This run uses the ASAP7 PDK with modified .lib files. The gates' delay, capacitance and power values were changed, so the results differ from those of the original ASAP7. The other PDK files (.lef, .gds, wire RC) are unchanged.

$ cat src/rtl/pipe_ctrl_pkg.sv
// Shared definitions for the pipeline sequencing controller: run-state encoding
// and counter width.
package pipe_ctrl_pkg;

  typedef enum logic [1:0] {
    StHalt  = 2'd0,
    StFlush = 2'd1,
    StRun   = 2'd2,
    StDrain = 2'd3
  } state_e;

  localparam int unsigned CntW = 4;

endpackage

$ cat src/rtl/ld_hazard_det.sv
// Load-use hazard compare: the instruction in ID reads a register that the load in EX
// has not produced yet.
module ld_hazard_det (
  input  logic       i_cmd_ld_ex,
  input  logic [4:0] i_rd_adr_ex,
  input  logic       i_wbk_rd_reg_ex,
  input  logic [4:0] i_inst_rs1_id,
  input  logic [4:0] i_inst_rs2_id,
  input  logic       i_inst_rs1_valid,
  input  logic       i_inst_rs2_valid,
  output logic       o_hazard
);

  logic w_ld_writes;
  logic w_rs1_hit;
  logic w_rs2_hit;

  // x0 is hardwired to zero, so a load targeting it never creates a dependency
  assign w_ld_writes = i_cmd_ld_ex & i_wbk_rd_reg_ex & (i_rd_adr_ex != 5'd0);
  assign w_rs1_hit   = i_inst_rs1_valid & (i_inst_rs1_id == i_rd_adr_ex);
  assign w_rs2_hit   = i_inst_rs2_valid & (i_inst_rs2_id == i_rd_adr_ex);
  assign o_hazard    = w_ld_writes & (w_rs1_hit | w_rs2_hit);

endmodule

$ cat src/rtl/pipe_stall_ctrl.sv
// Pipeline sequencing controller: owns CPU run/halt state, pipeline flush, the global
// stall family and the load-use stall pair for the 5-stage core.
module pipe_stall_ctrl
  import pipe_ctrl_pkg::*;
#(
  parameter int unsigned FLUSH_CYCLES = 4,
  parameter int unsigned DRAIN_CYCLES = 3,
  parameter bit          BOOT_RUN     = 1'b0
) (
  input  logic       i_clk,
  input  logic       i_rst_n,
  input  logic       i_cpu_start,
  input  logic       i_cpu_stop,
  input  logic       i_dmem_wait,
  input  logic [4:0] i_inst_rs1_id,
  input  logic [4:0] i_inst_rs2_id,
  input  logic       i_inst_rs1_valid,
  input  logic       i_inst_rs2_valid,
  input  logic       i_cmd_ld_ex,
  input  logic [4:0] i_rd_adr_ex,
  input  logic       i_wbk_rd_reg_ex,
  input  logic       i_jmp_purge_ma,
  output logic       o_stall,
  output logic       o_stall_1shot,
  output logic       o_stall_dly,
  output logic       o_stall_ld,
  output logic       o_stall_ld_ex,
  output logic       o_rst_pipe,
  output logic       o_cpu_running
);

  localparam logic [CntW-1:0] FlushLoad = CntW'(FLUSH_CYCLES - 1);
  localparam logic [CntW-1:0] DrainLoad = CntW'(DRAIN_CYCLES - 1);
  localparam state_e          RstState  = BOOT_RUN ? StFlush : StHalt;

  state_e          r_state;
  state_e          w_state_d;
  logic [CntW-1:0] r_cnt;
  logic [CntW-1:0] w_cnt_d;
  logic            r_stall_q;
  logic            w_stall_q_d;
  logic            r_stall_ld_ex;
  logic            w_stall_ld_ex_d;
  logic            w_hazard;
  logic            w_stall;
  logic            w_stall_ld;
  logic            w_rst_pipe;

  ld_hazard_det u_ld_hazard_det (
    .i_cmd_ld_ex      (i_cmd_ld_ex),
    .i_rd_adr_ex      (i_rd_adr_ex),
    .i_wbk_rd_reg_ex  (i_wbk_rd_reg_ex),
    .i_inst_rs1_id    (i_inst_rs1_id),
    .i_inst_rs2_id    (i_inst_rs2_id),
    .i_inst_rs1_valid (i_inst_rs1_valid),
    .i_inst_rs2_valid (i_inst_rs2_valid),
    .o_hazard         (w_hazard)
  );

  always_comb begin
    w_state_d = r_state;
    w_cnt_d   = r_cnt;
    case (r_state)
      StHalt: begin
        if (i_cpu_start && !i_cpu_stop) begin
          w_state_d = StFlush;
          w_cnt_d   = FlushLoad;
        end
      end
      StFlush: begin
        if (i_cpu_stop) begin
          w_state_d = StHalt;
        end else if (r_cnt == '0) begin
          w_state_d = StRun;
        end else begin
          w_cnt_d = r_cnt - CntW'(1);
        end
      end
      StRun: begin
        if (i_cpu_stop) begin
          w_state_d = StDrain;
          w_cnt_d   = DrainLoad;
        end
      end
      StDrain: begin
        if (r_cnt == '0) begin
          w_state_d = StHalt;
        end else begin
          w_cnt_d = r_cnt - CntW'(1);
        end
      end
      default: w_state_d = StHalt;
    endcase
  end

  assign w_rst_pipe = (r_state == StFlush);
  assign w_stall    = i_dmem_wait | (r_state != StRun);
  // Suppressed while stalled so the ID rollback never sees a load bubble and a stall at once
  assign w_stall_ld = w_hazard & (r_state == StRun) & ~w_stall & ~i_jmp_purge_ma;

  always_comb begin
    // Flush pre-charges stall_q so leaving FLUSH does not look like a new stall episode
    w_stall_q_d     = w_stall | w_rst_pipe;
    w_stall_ld_ex_d = r_stall_ld_ex;
    if (w_rst_pipe) begin
      w_stall_ld_ex_d = 1'b0;
    end else if (!w_stall) begin
      w_stall_ld_ex_d = w_stall_ld;
    end
  end

  always_ff @(posedge i_clk) begin
    if (!i_rst_n) begin
      r_state       <= RstState;
      r_cnt         <= '0;
      r_stall_q     <= 1'b1;
      r_stall_ld_ex <= 1'b0;
    end else begin
      r_state       <= w_state_d;
      r_cnt         <= w_cnt_d;
      r_stall_q     <= w_stall_q_d;
      r_stall_ld_ex <= w_stall_ld_ex_d;
    end
  end

  assign o_stall       = w_stall;
  assign o_stall_1shot = w_stall & ~r_stall_q;
  assign o_stall_dly   = r_stall_q;
  assign o_stall_ld    = w_stall_ld;
  assign o_stall_ld_ex = r_stall_ld_ex;
  assign o_rst_pipe    = w_rst_pipe;
  assign o_cpu_running = (r_state == StRun);

endmodule

$ cat config.mk
export PLATFORM = asap7
export DESIGN_NAME = pipe_stall_ctrl
export DESIGN_NICKNAME = d
export VERILOG_FILES = /design/src/rtl/pipe_ctrl_pkg.sv /design/src/rtl/ld_hazard_det.sv /design/src/rtl/pipe_stall_ctrl.sv
export SDC_FILE = /design/constraint.sdc
export NUM_CORES = 1
export LEC_CHECK = 0
export BUFFER_PORTS_ARGS = -buffer_cell BUFx3_ASAP7_75t_R
export CORE_MARGIN = 1.5
export CORE_UTILIZATION = 45
export CORNER = WC
export CTS_BUF_LIST = BUFx8_ASAP7_75t_R BUFx16f_ASAP7_75t_R
export DETAILED_ROUTE_END_ITERATION = 10
export PLACE_DENSITY = 0.76
export SYNTH_ARGS = -nofsm -noshare
export SYNTH_HDL_FRONTEND = slang
export SYNTH_HIERARCHICAL = 1
export SYNTH_MINIMUM_KEEP_SIZE = 0
export SYNTH_SLANG_ARGS = --single-unit
export WC_NLDM_LIB_FILES = /design/modified/asap7sc7p5t_AO_RVT_SS_nldm_211120.lib /design/modified/asap7sc7p5t_INVBUF_RVT_SS_nldm_220122.lib /design/modified/asap7sc7p5t_OA_RVT_SS_nldm_211120.lib /design/modified/asap7sc7p5t_SIMPLE_RVT_SS_nldm_211120.lib /design/modified/asap7sc7p5t_SEQ_RVT_SS_nldm_220123.lib
$ cat constraint.sdc
# times in ps, capacitances in fF
create_clock -name i_clk -period 385 [get_ports i_clk]
set_input_delay 38.5 -clock i_clk [delete_from_list [all_inputs] [get_ports i_clk]]
set_output_delay 38.5 -clock i_clk [all_outputs]
set_load 5 [all_outputs]
$ cat asap7_excerpts/config.mk
# Some lines of asap7/config.mk
# A value set with ?= is a default, which the design's own settings replace.
export DONT_USE_CELLS          = *x1p*_ASAP7* *xp*_ASAP7*
export DONT_USE_CELLS          += SDF* ICG*
export MIN_ROUTING_LAYER       ?= M2
export MIN_CLK_ROUTING_LAYER   ?= M4
export MAX_ROUTING_LAYER       ?= M7
$ cat asap7_excerpts/tech.lef
# Some lines of asap7/lef/asap7_tech_1x_201209.lef
LAYER M2
  TYPE ROUTING ;
  DIRECTION HORIZONTAL ;
  WIDTH 0.018 ;
  PITCH 0.045 0.036 ;
END M2
LAYER M3
  TYPE ROUTING ;
  DIRECTION VERTICAL ;
  PITCH 0.036 ;
  WIDTH 0.018 ;
END M3
LAYER M4
  TYPE ROUTING ;
  DIRECTION HORIZONTAL ;
  PITCH 0.048 ;
  WIDTH 0.024 ;
END M4
LAYER M5
  TYPE ROUTING ;
  DIRECTION VERTICAL ;
  PITCH 0.048 ;
  WIDTH 0.024 ;
END M5
LAYER M6
  TYPE ROUTING ;
  DIRECTION HORIZONTAL ;
  PITCH 0.064 ;
  WIDTH 0.032 ;
END M6
LAYER M7
  TYPE ROUTING ;
  DIRECTION VERTICAL ;
  PITCH 0.064 ;
  WIDTH 0.032 ;
  TYPE ROUTING ;
  DIRECTION VERTICAL ;
END M7
# Some lines of asap7/lef/asap7sc7p5t_28_R_1x_220121a.lef
SITE asap7sc7p5t
  CLASS CORE ;
  SIZE 0.054 BY 0.270 ;
END asap7sc7p5t
$ cat asap7_excerpts/setRC.tcl
# Some lines of asap7/setRC.tcl
# Resistance in kohm and capacitance in fF, per um of wire. Final timing uses extracted values instead.
set_layer_rc -layer M2 -resistance 4.62311E-02 -capacitance 1.84542E-01
set_layer_rc -layer M3 -resistance 3.63251E-02 -capacitance 1.53955E-01
set_layer_rc -layer M4 -resistance 2.03083E-02 -capacitance 1.89434E-01
set_layer_rc -layer M5 -resistance 1.93005E-02 -capacitance 1.71593E-01
set_layer_rc -layer M6 -resistance 1.18619E-02 -capacitance 1.76146E-01
set_layer_rc -layer M7 -resistance 1.25311E-02 -capacitance 1.47030E-01
set_wire_rc -signal -resistance 3.23151E-02 -capacitance 1.73323E-01
set_wire_rc -clock -resistance 5.13971E-02 -capacitance 1.44549E-01
$ cat asap7_excerpts/modified/cells.lib
/* modified .lib (not the original values) */
/* Excerpt of the modified library that the flow read. It holds, for a selection of cell families,
   the type with the most total area after synthesis. It also covers part of the worst setup path
   after synthesis. Delay tables are given for some arcs of that path, cut to the rows and columns
   near its slews and loads. The other tables are samples, cut to their first index points. Units
   and nominal conditions, the same in each file, are given once. Everything else is left out. */
/* /design/modified/asap7sc7p5t_AO_RVT_SS_nldm_211120.lib (modified) */
library (asap7sc7p5t_AO_RVT_SS_nldm_211120) {
  delay_model : table_lookup;
  capacitive_load_unit (1,ff);
  leakage_power_unit : "1pW";
  time_unit : "1ps";
  voltage_unit : "1V";
  nom_voltage : 0.63;
  lu_table_template (delay_template_7x7_x1) {
    variable_1 : input_net_transition;
    variable_2 : total_output_net_capacitance;
  }
  cell (AO21x1_ASAP7_75t_R) {
    area : 0.08748;
    leakage_power () {
      value : 1850.86;
    }
    pin (Y) {
      direction : output;
      function : "(A1 * A2) + (B)";
      timing () {
        related_pin : "A1";
        timing_sense : positive_unate;
        timing_type : combinational;
        cell_rise (delay_template_7x7_x1) {
          index_1 ("5, 10");
          index_2 ("0.72, 1.44");
          values ( \
            "32.3801, 39.2704", \
            "34.0371, 40.9315" \
          );
        }
      }
    }
    pin (A1) {
      direction : input;
      capacitance : 0.679148;
    }
    pin (A2) {
      direction : input;
      capacitance : 0.697293;
    }
    pin (B) {
      direction : input;
      capacitance : 0.698466;
    }
  }
}
/* /design/modified/asap7sc7p5t_INVBUF_RVT_SS_nldm_220122.lib (modified) */
library (asap7sc7p5t_INVBUF_RVT_SS_nldm_211120) {
  lu_table_template (delay_template_7x7_x1) {
    variable_1 : input_net_transition;
    variable_2 : total_output_net_capacitance;
  }
  cell (BUFx12f_ASAP7_75t_R) {
    area : 0.26244;
    leakage_power () {
      value : 10749.6;
    }
    pin (Y) {
      direction : output;
      function : "A";
      timing () {
        related_pin : "A";
        timing_sense : positive_unate;
        timing_type : combinational;
        cell_rise (delay_template_7x7_x1) {
          index_1 ("5, 10, 20");
          index_2 ("5.76, 11.52, 23.04");
          values ( \
            "23.2191, 27.5898, 35.2939", \
            "25.3312, 29.7032, 37.4027", \
            "29.3688, 33.7124, 41.4383" \
          );
        }
      }
    }
    pin (A) {
      direction : input;
      capacitance : 2.87204;
    }
  }
  cell (INVx1_ASAP7_75t_R) {
    area : 0.04374;
    leakage_power () {
      value : 770.802;
    }
    pin (Y) {
      direction : output;
      function : "!A";
      timing () {
        related_pin : "A";
        timing_sense : negative_unate;
        timing_type : combinational;
        cell_rise (delay_template_7x7_x1) {
          index_1 ("80, 160");
          index_2 ("0.72, 1.44, 2.88");
          values ( \
            "34.4816, 46.4419, 64.402", \
            "45.1632, 61.7407, 86.8358" \
          );
        }
      }
    }
    pin (A) {
      direction : input;
      capacitance : 0.584554;
    }
  }
}
/* /design/modified/asap7sc7p5t_OA_RVT_SS_nldm_211120.lib (modified) */
library (asap7sc7p5t_OA_RVT_SS_nldm_211120) {
  lu_table_template (delay_template_7x7_x1) {
    variable_1 : input_net_transition;
    variable_2 : total_output_net_capacitance;
  }
  cell (OA21x2_ASAP7_75t_R) {
    area : 0.10206;
    leakage_power () {
      value : 2096.37;
    }
    pin (Y) {
      direction : output;
      function : "(A1 * B) + (A2 * B)";
      timing () {
        related_pin : "A1";
        timing_sense : positive_unate;
        timing_type : combinational;
        cell_rise (delay_template_7x7_x1) {
          index_1 ("40, 80, 160");
          index_2 ("1.44, 2.88");
          values ( \
            "47.146, 53.6573", \
            "58.8897, 65.5275", \
            "75.2442, 82.1902" \
          );
        }
      }
    }
    pin (A1) {
      direction : input;
      capacitance : 0.461705;
    }
    pin (A2) {
      direction : input;
      capacitance : 0.488632;
    }
    pin (B) {
      direction : input;
      capacitance : 0.478447;
    }
  }
}
/* /design/modified/asap7sc7p5t_SIMPLE_RVT_SS_nldm_211120.lib (modified) */
library (asap7sc7p5t_SIMPLE_RVT_SS_nldm_211120) {
  lu_table_template (delay_template_7x7_x1) {
    variable_1 : input_net_transition;
    variable_2 : total_output_net_capacitance;
  }
  power_lut_template (power_template_7x7_x1) {
    variable_1 : input_transition_time;
    variable_2 : total_output_net_capacitance;
  }
  cell (AND2x2_ASAP7_75t_R) {
    area : 0.08748;
    leakage_power () {
      value : 3568.37;
    }
    pin (Y) {
      direction : output;
      function : "(A * B)";
      internal_power () {
        related_pin : "B";
        rise_power (power_template_7x7_x1) {
          index_1 ("5, 10");
          index_2 ("1.44, 2.88");
          values ( \
            "0.118021, 0.123163", \
            "0.116577, 0.121379" \
          );
        }
      }
    }
    pin (A) {
      direction : input;
      capacitance : 0.52357;
    }
    pin (B) {
      direction : input;
      capacitance : 0.573754;
    }
  }
  cell (AND3x2_ASAP7_75t_R) {
    area : 0.10206;
    pin (Y) {
      direction : output;
      function : "(A * B * C)";
      timing () {
        related_pin : "A";
        timing_sense : positive_unate;
        timing_type : combinational;
        cell_rise (delay_template_7x7_x1) {
          index_1 ("40, 80");
          index_2 ("1.44, 2.88");
          values ( \
            "49.1881, 55.7296", \
            "59.9523, 66.6353" \
          );
        }
      }
      timing () {
        related_pin : "C";
        timing_sense : positive_unate;
        timing_type : combinational;
        cell_rise (delay_template_7x7_x1) {
          index_1 ("20, 40, 80");
          index_2 ("1.44, 2.88, 5.76");
          values ( \
            "44.3207, 50.9, 61.851", \
            "48.165, 54.5962, 65.538", \
            "54.9234, 61.5818, 72.6512" \
          );
        }
      }
    }
    pin (A) {
      direction : input;
      capacitance : 0.64124;
    }
    pin (B) {
      direction : input;
      capacitance : 0.596094;
    }
    pin (C) {
      direction : input;
      capacitance : 0.6344;
    }
  }
  cell (NAND2x1_ASAP7_75t_R) {
    area : 0.08748;
    leakage_power () {
      value : 1397.26;
    }
    pin (Y) {
      direction : output;
      function : "(!A) + (!B)";
      timing () {
        related_pin : "A";
        timing_sense : negative_unate;
        timing_type : combinational;
        cell_rise (delay_template_7x7_x1) {
          index_1 ("5, 10, 20");
          index_2 ("0.72, 1.44");
          values ( \
            "19.6251, 25.8479", \
            "21.7807, 28.057", \
            "26.4189, 32.657" \
          );
        }
      }
    }
    pin (A) {
      direction : input;
      capacitance : 1.03589;
    }
    pin (B) {
      direction : input;
      capacitance : 1.03538;
    }
  }
  cell (NOR2x1_ASAP7_75t_R) {
    area : 0.08748;
    leakage_power () {
      value : 1339;
    }
    pin (Y) {
      direction : output;
      function : "(!A * !B)";
      timing () {
        related_pin : "A";
        timing_sense : negative_unate;
        timing_type : combinational;
        cell_rise (delay_template_7x7_x1) {
          index_1 ("5, 10, 20");
          index_2 ("0.72, 1.44");
          values ( \
            "14.0841, 18.7807", \
            "15.7326, 20.464", \
            "18.5862, 23.353" \
          );
        }
      }
    }
    pin (A) {
      direction : input;
      capacitance : 0.883793;
    }
    pin (B) {
      direction : input;
      capacitance : 0.898315;
    }
  }
  cell (OR5x2_ASAP7_75t_R) {
    area : 0.13122;
    leakage_power () {
      value : 1449.51;
    }
    pin (Y) {
      direction : output;
      function : "(A) + (B) + (C) + (D) + (E)";
      timing () {
        related_pin : "A";
        timing_sense : positive_unate;
        timing_type : combinational;
        cell_rise (delay_template_7x7_x1) {
          index_1 ("5, 10, 20");
          index_2 ("1.44, 2.88, 5.76");
          values ( \
            "27.2399, 32.6978, 42.4187", \
            "29.0625, 34.4981, 44.2336", \
            "32.8519, 38.2885, 48.0094" \
          );
        }
      }
    }
    pin (A) {
      direction : input;
      capacitance : 0.593325;
    }
    pin (B) {
      direction : input;
      capacitance : 0.53145;
    }
    pin (C) {
      direction : input;
      capacitance : 0.529418;
    }
    pin (D) {
      direction : input;
      capacitance : 0.532301;
    }
    pin (E) {
      direction : input;
      capacitance : 0.578741;
    }
  }
  cell (XNOR2x2_ASAP7_75t_R) {
    area : 0.16038;
    leakage_power () {
      value : 3575.16;
    }
    pin (Y) {
      direction : output;
      function : "(A * B) + (!A * !B)";
      timing () {
        related_pin : "A";
        timing_sense : positive_unate;
        timing_type : combinational;
        when : "B";
        cell_rise (delay_template_7x7_x1) {
          index_1 ("5, 10");
          index_2 ("1.44, 2.88, 5.76");
          values ( \
            "33.5149, 39.7001, 50.3871", \
            "34.9058, 41.0932, 51.7812" \
          );
        }
      }
      internal_power () {
        related_pin : "B";
        when : "!A";
        rise_power (power_template_7x7_x1) {
          index_1 ("5, 10, 20");
          index_2 ("1.44, 2.88");
          values ( \
            "0.284656, 0.288718", \
            "0.282052, 0.286027", \
            "0.279482, 0.283481" \
          );
        }
      }
    }
    pin (A) {
      direction : input;
      capacitance : 1.00143;
    }
    pin (B) {
      direction : input;
      capacitance : 0.953258;
    }
  }
}
/* /design/modified/asap7sc7p5t_SEQ_RVT_SS_nldm_220123.lib (modified) */
library (asap7sc7p5t_SEQ_RVT_SS_nldm_220123) {
  lu_table_template (delay_template_7x7) {
    variable_1 : input_net_transition;
    variable_2 : total_output_net_capacitance;
  }
  power_lut_template (passive_power_template_7x1) {
    variable_1 : input_transition_time;
  }
  cell (DFFHQNx1_ASAP7_75t_R) {
    area : 0.2916;
    leakage_power () {
      value : 4564.95;
    }
    pin (QN) {
      direction : output;
      function : "IQN";
      timing () {
        related_pin : "CLK";
        timing_sense : non_unate;
        timing_type : rising_edge;
        cell_fall (delay_template_7x7) {
          index_1 ("5, 10");
          index_2 ("1.44, 2.88, 5.76");
          values ( \
            "84.9766, 99.3623, 120.306", \
            "86.9661, 101.366, 122.316" \
          );
        }
      }
    }
    pin (CLK) {
      direction : input;
      capacitance : 0.580629;
      internal_power () {
        when : "(!D * !QN)";
        fall_power (passive_power_template_7x1) {
          index_1 ("5, 10, 20");
          values ( \
            "0.261755, 0.260535, 0.258159" \
          );
        }
      }
    }
    pin (D) {
      direction : input;
      capacitance : 0.682144;
    }
    ff (IQN,IQNN) {
      clocked_on : "CLK";
      next_state : "!D";
    }
  }
}
(results with the modified .lib)
# Use of the excerpt's cells after synthesis
synth_cell_usage:
  columns: ["lib_cell", "count", "total_area_um2"]
  rows:
  - ["DFFHQNx1", 8, 2.333]
  - ["XNOR2x2", 10, 1.604]
  - ["AND2x2", 6, 0.525]
  - ["OA21x2", 5, 0.510]
  - ["INVx1", 11, 0.481]
  - ["NOR2x1", 4, 0.350]
  - ["AO21x1", 3, 0.262]
  - ["BUFx12f", 1, 0.262]
  - ["NAND2x1", 3, 0.262]
  - ["AND3x2", 2, 0.204]
  - ["OR5x2", 1, 0.131]
  - ["types not in the excerpt (12)", 21, 2.362]
  - ["all cells", 75, 9.287]

# Cell delays on the worst setup path before layout
# Ideal clock, no wire load.
synth_launch:
  path_kind: "flip-flop to flip-flop"
  launch_clock_arrival_ps: 0.0
synth_path_arcs:
  columns: ["lib_cell", "pins", "edge_in_out", "input_transition_ps", "fanout", "output_load_fF", "arc_delay_ps", "out_arrival_ps"]
  rows:
  - ["DFFHQNx1", "CLK -> QN", "rise -> fall", 0.0, 7, 5.71, 117.9, 117.9]
  - ["INVx1", "A -> Y", "fall -> rise", 89.3, 3, 1.62, 50.6, 168.5]
  - ["AND3x2", "A -> Y", "rise -> rise", 61.3, 3, 2.79, 61.1, 229.7]
  - ["AND3x2", "C -> Y", "rise -> rise", 32.7, 2, 5.46, 63.0, 292.7]
  - ["OA21x2", "A1 -> Y", "rise -> rise", 50.0, 1, 0.68, 46.6, 339.3]
synth_capture:
  arrival_ps: 339.3
  required_ps: 352.9
  setup_slack_ps: 13.5

(results with the modified .lib)
==> impl_summary.log <==
[metrics] run status: completed
[metrics] register bit count reported by yosys: 8
[metrics] Period Utilization, post-route: 0.9652
[metrics] final WL: 197 um
[metrics] deepest clock path buffer count: 2
[metrics] WL M3: 82 um
[metrics] cell taking the most area after synthesis: DFFHQNx1_ASAP7_75t_R
[metrics] number of design-rule violations left by the first detailed-router iteration: 9
[metrics] Final Critical Period: 371.6 ps
[metrics] crit-path leading delay family: simple AND/OR/NAND/NOR gates
[metrics] launch point of the worst hold path: i_rst_n
[metrics] biggest area contributors in the synthesized netlist: DFFHQNx1_ASAP7_75t_R 25%, XNOR2x2_ASAP7_75t_R 17%, AND2x2_ASAP7_75t_R 5.7%
[metrics] cell area after placement: 12.61 um2
[metrics] startpoint-to-endpoint class of the critical path: reg2out
[metrics] upper clock frequency limit: 2.691 GHz
[metrics] initial core utilization: 0.4797
[metrics] Routability Congestion: 0.4791
[metrics] M4 WL: 20 um
[metrics] GR M2 Demand/Resource: 0.07900
[metrics] Post-CTS Hold Fix Bufs: 0
[metrics] number of nets in the synthesized netlist: 100
[metrics] horizontal die dimension: 7.542 um
[metrics] power density over the cells: 4188 nW/um2
[metrics] clk slew on worst S/H paths: 18 ps
[metrics] largest fanout on the critical path: 3
[metrics] M3 track utilization from global routing: 0.07459
[metrics] relative max-transition margin: 0.7149
[metrics] Levels on crit path: 4
[metrics] Port Buffers: 31
[metrics] routed wire length per instance: 1.397 um
[metrics] H-Tree Depth: 1
[metrics] setup slack after placement: 32.44 ps
[metrics] Pins Over Slew Limit: 0
[metrics] Yosys Warn Count: 33
[metrics] iteration count of the initial detailed-routing pass: 2
[metrics] Hold Violations, Final: 0
[metrics] routed length on M2: 68 um
[metrics] busiest metal layer after global routing: M2
[metrics] kind of start point of the critical path: flop
[metrics] buffer type at the clock tree root: BUFx8_ASAP7_75t_R
[metrics] number of standard cells in the layout, taps in and fillers out: 141
[metrics] antenna cell count: 0
[metrics] peak supply drop: 0.001993 V
[metrics] Slowest cell on crit path: DFFHQNx1_ASAP7_75t_R
[metrics] M4 GRT Util: 0.02943
[metrics] Yosys cell types: 23
[metrics] setup slack, reg-to-reg: 32 ps
[metrics] NumNets Final: 136
[metrics] Fillers: 113
[metrics] worst r2r src: r_state[1]$_SDFFE_PN0P_
[metrics] DR DRC count: 0
[metrics] pin count of the biggest net entering global routing: 9
[metrics] setup clock skew after layout: 1.687 ps
[metrics] CTS Buf Count: 3
[metrics] number of failing setup endpoints in the final timing report: 0
[metrics] Worst-Margin Slew: 91.23 ps
[metrics] placeable core region: 19.36 um2
[metrics] number of cells after detailed placement: 137
[metrics] cell count of the worst reg-to-reg path: 5
[metrics] num rows: 16
[metrics] mean post-synth cell area: 0.1238 um2
[metrics] total via count after detailed routing: 749
[metrics] area added between synthesis and finish: 46.00%
[metrics] crit path DAT: 333 ps
[metrics] hpwl dp: 173 um
[metrics] total negative setup slack: 0 ps
[metrics] GR Overflow Total: 0
[metrics] final setup slack of the worst path: 13.41 ps
[metrics] IO Pins: 32
[metrics] leading cell types in the layout, fill and taps excluded: 30 x BUFx3_ASAP7_75t_R, 10 x INVx1_ASAP7_75t_R, 10 x XNOR2x2_ASAP7_75t_R, 7 x DFFHQNx1_ASAP7_75t_R
[metrics] Crit. Startpoint: r_state[1]$_SDFFE_PN0P_
[metrics] count of maximum capacitance violations: 0
[metrics] area of the mapped netlist: 9.287 um2
[metrics] Seq/Total Area, Yosys: 0.2512
[metrics] Post-DRT Antenna Nets: 0
[metrics] cell count after synthesis: 75
[metrics] worst slack on hold paths: 5.302 ps
[metrics] commonest non-fill, non-tap cell in the layout: BUFx3_ASAP7_75t_R
[metrics] vias in the first global route: 786
[metrics] layout cell share with drive strength beyond 1: 0.6422
[metrics] total global-route track usage: 0.04517
[metrics] area share of the largest cell type after synthesis: 0.2512
[metrics] final std cell area, no fill: 13.56 um2
[metrics] via/cell ratio: 5.312
[metrics] capturing element type of the critical path: primary output
[metrics] crit path buf inv count: 2
[metrics] y dimension of the die: 7.542 um
[metrics] delay contributed by the slowest stage of the critical path: 96 ps
[metrics] type of the tightest min-delay check: in2reg
[metrics] Critical Path, Cell by Cell: INVx2, AND3x4, AND3x2, BUFx6f
[metrics] required time of the critical path: 347 ps
[metrics] first-pass GRT wire length: 327 um
[metrics] CTS tree: built
[metrics] worst hold path cell count: 2
[metrics] total die area: 56.88 um2
[metrics] clock sinks: 8
[metrics] clock network latency to the later pin of the worst-skew pair: 67 ps
[metrics] leakage power: 221.6 nW
-- stage by stage --
stage / util / power, W
floorplan: - / 0.00002514
global placement: 0.6514 / 0.00003038
detailed placement: 0.6514 / 0.00003054
CTS: 0.6928 / 0.00005716
global route: 0.7003 / 0.00005871
finish: 0.7003 / 0.00005678
-- logic make-up after synthesis --
logic type             share of synthesized area
flip-flops                                0.2512
AND/OR/NAND/NOR                           0.2857
XOR/XNOR                                  0.1727
buffers and inverters                     0.1256
AO/OA/AOI/OAI                             0.1648
-- final timing paths --
check                           end
max                      o_stall_ld
max reg2reg   r_cnt[2]$_SDFFE_PN0P_
min          o_stall_dly$_SDFF_PN1_
min reg2reg   r_cnt[1]$_SDFFE_PN0P_
-- routing by layer --
layer	vias to the layer above	share of wire
M1	316	-
M2	357	0.35
M3	53	0.42
M4	23	0.10
M5	0	0.13
M6	0	0
M7	-	0
-- report_power, final --
| group | switching, W | internal [W] | total (W) | leakage, nW |
|---|---|---|---|---|
| Combinational | 0.00000818 | 0.00000930 | 0.0000177 | 180 |
| Sequential | 0.00000112 | 0.0000121 | 0.0000132 | 32.5 |
| Clock | 0.00000861 | 0.0000173 | 0.0000259 | 9.41 |
| Total | 0.0000179 | 0.0000387 | 0.0000568 | 222 |
-- what timing repair did --
action,CTS,global route
setup endpoints to repair,3,1
setup buffers,1,0
pin swaps,0,1
gates resized for setup,3,6
-- state kept, by name (all words and copies together) (netlist names) --
| signal | cells |
|---|---|
| r_cnt | 4 |
| o_stall_ld_ex | 1 |
| r_state | 2 |
| o_stall_dly | 1 |
-- layout make-up --
type,instances,area [um2],area share
multi-input cells,51,5.890,0.4344
clock buffers,3,0.5249,0.03871
inverters,13,0.7290,0.05376
flip-flops and latches,8,2.347,0.1731
well taps,32,0.9331,0.06882
repair buffers,34,3.135,0.2312
-- cells in the mapped netlist (all sizes together) --
library cell,n
AND5,1
AND3,8
OR5,1
XNOR2,10
OR3,1
AO21,3
AO31,1
NOR2,4
OA21,5
INV,13
DFFHQN,8
BUF,3
AOI211,1
AND2,7
OA211,3
AND4,3
NAND2,3
Note: power is estimated with default switching activity, not from simulation.
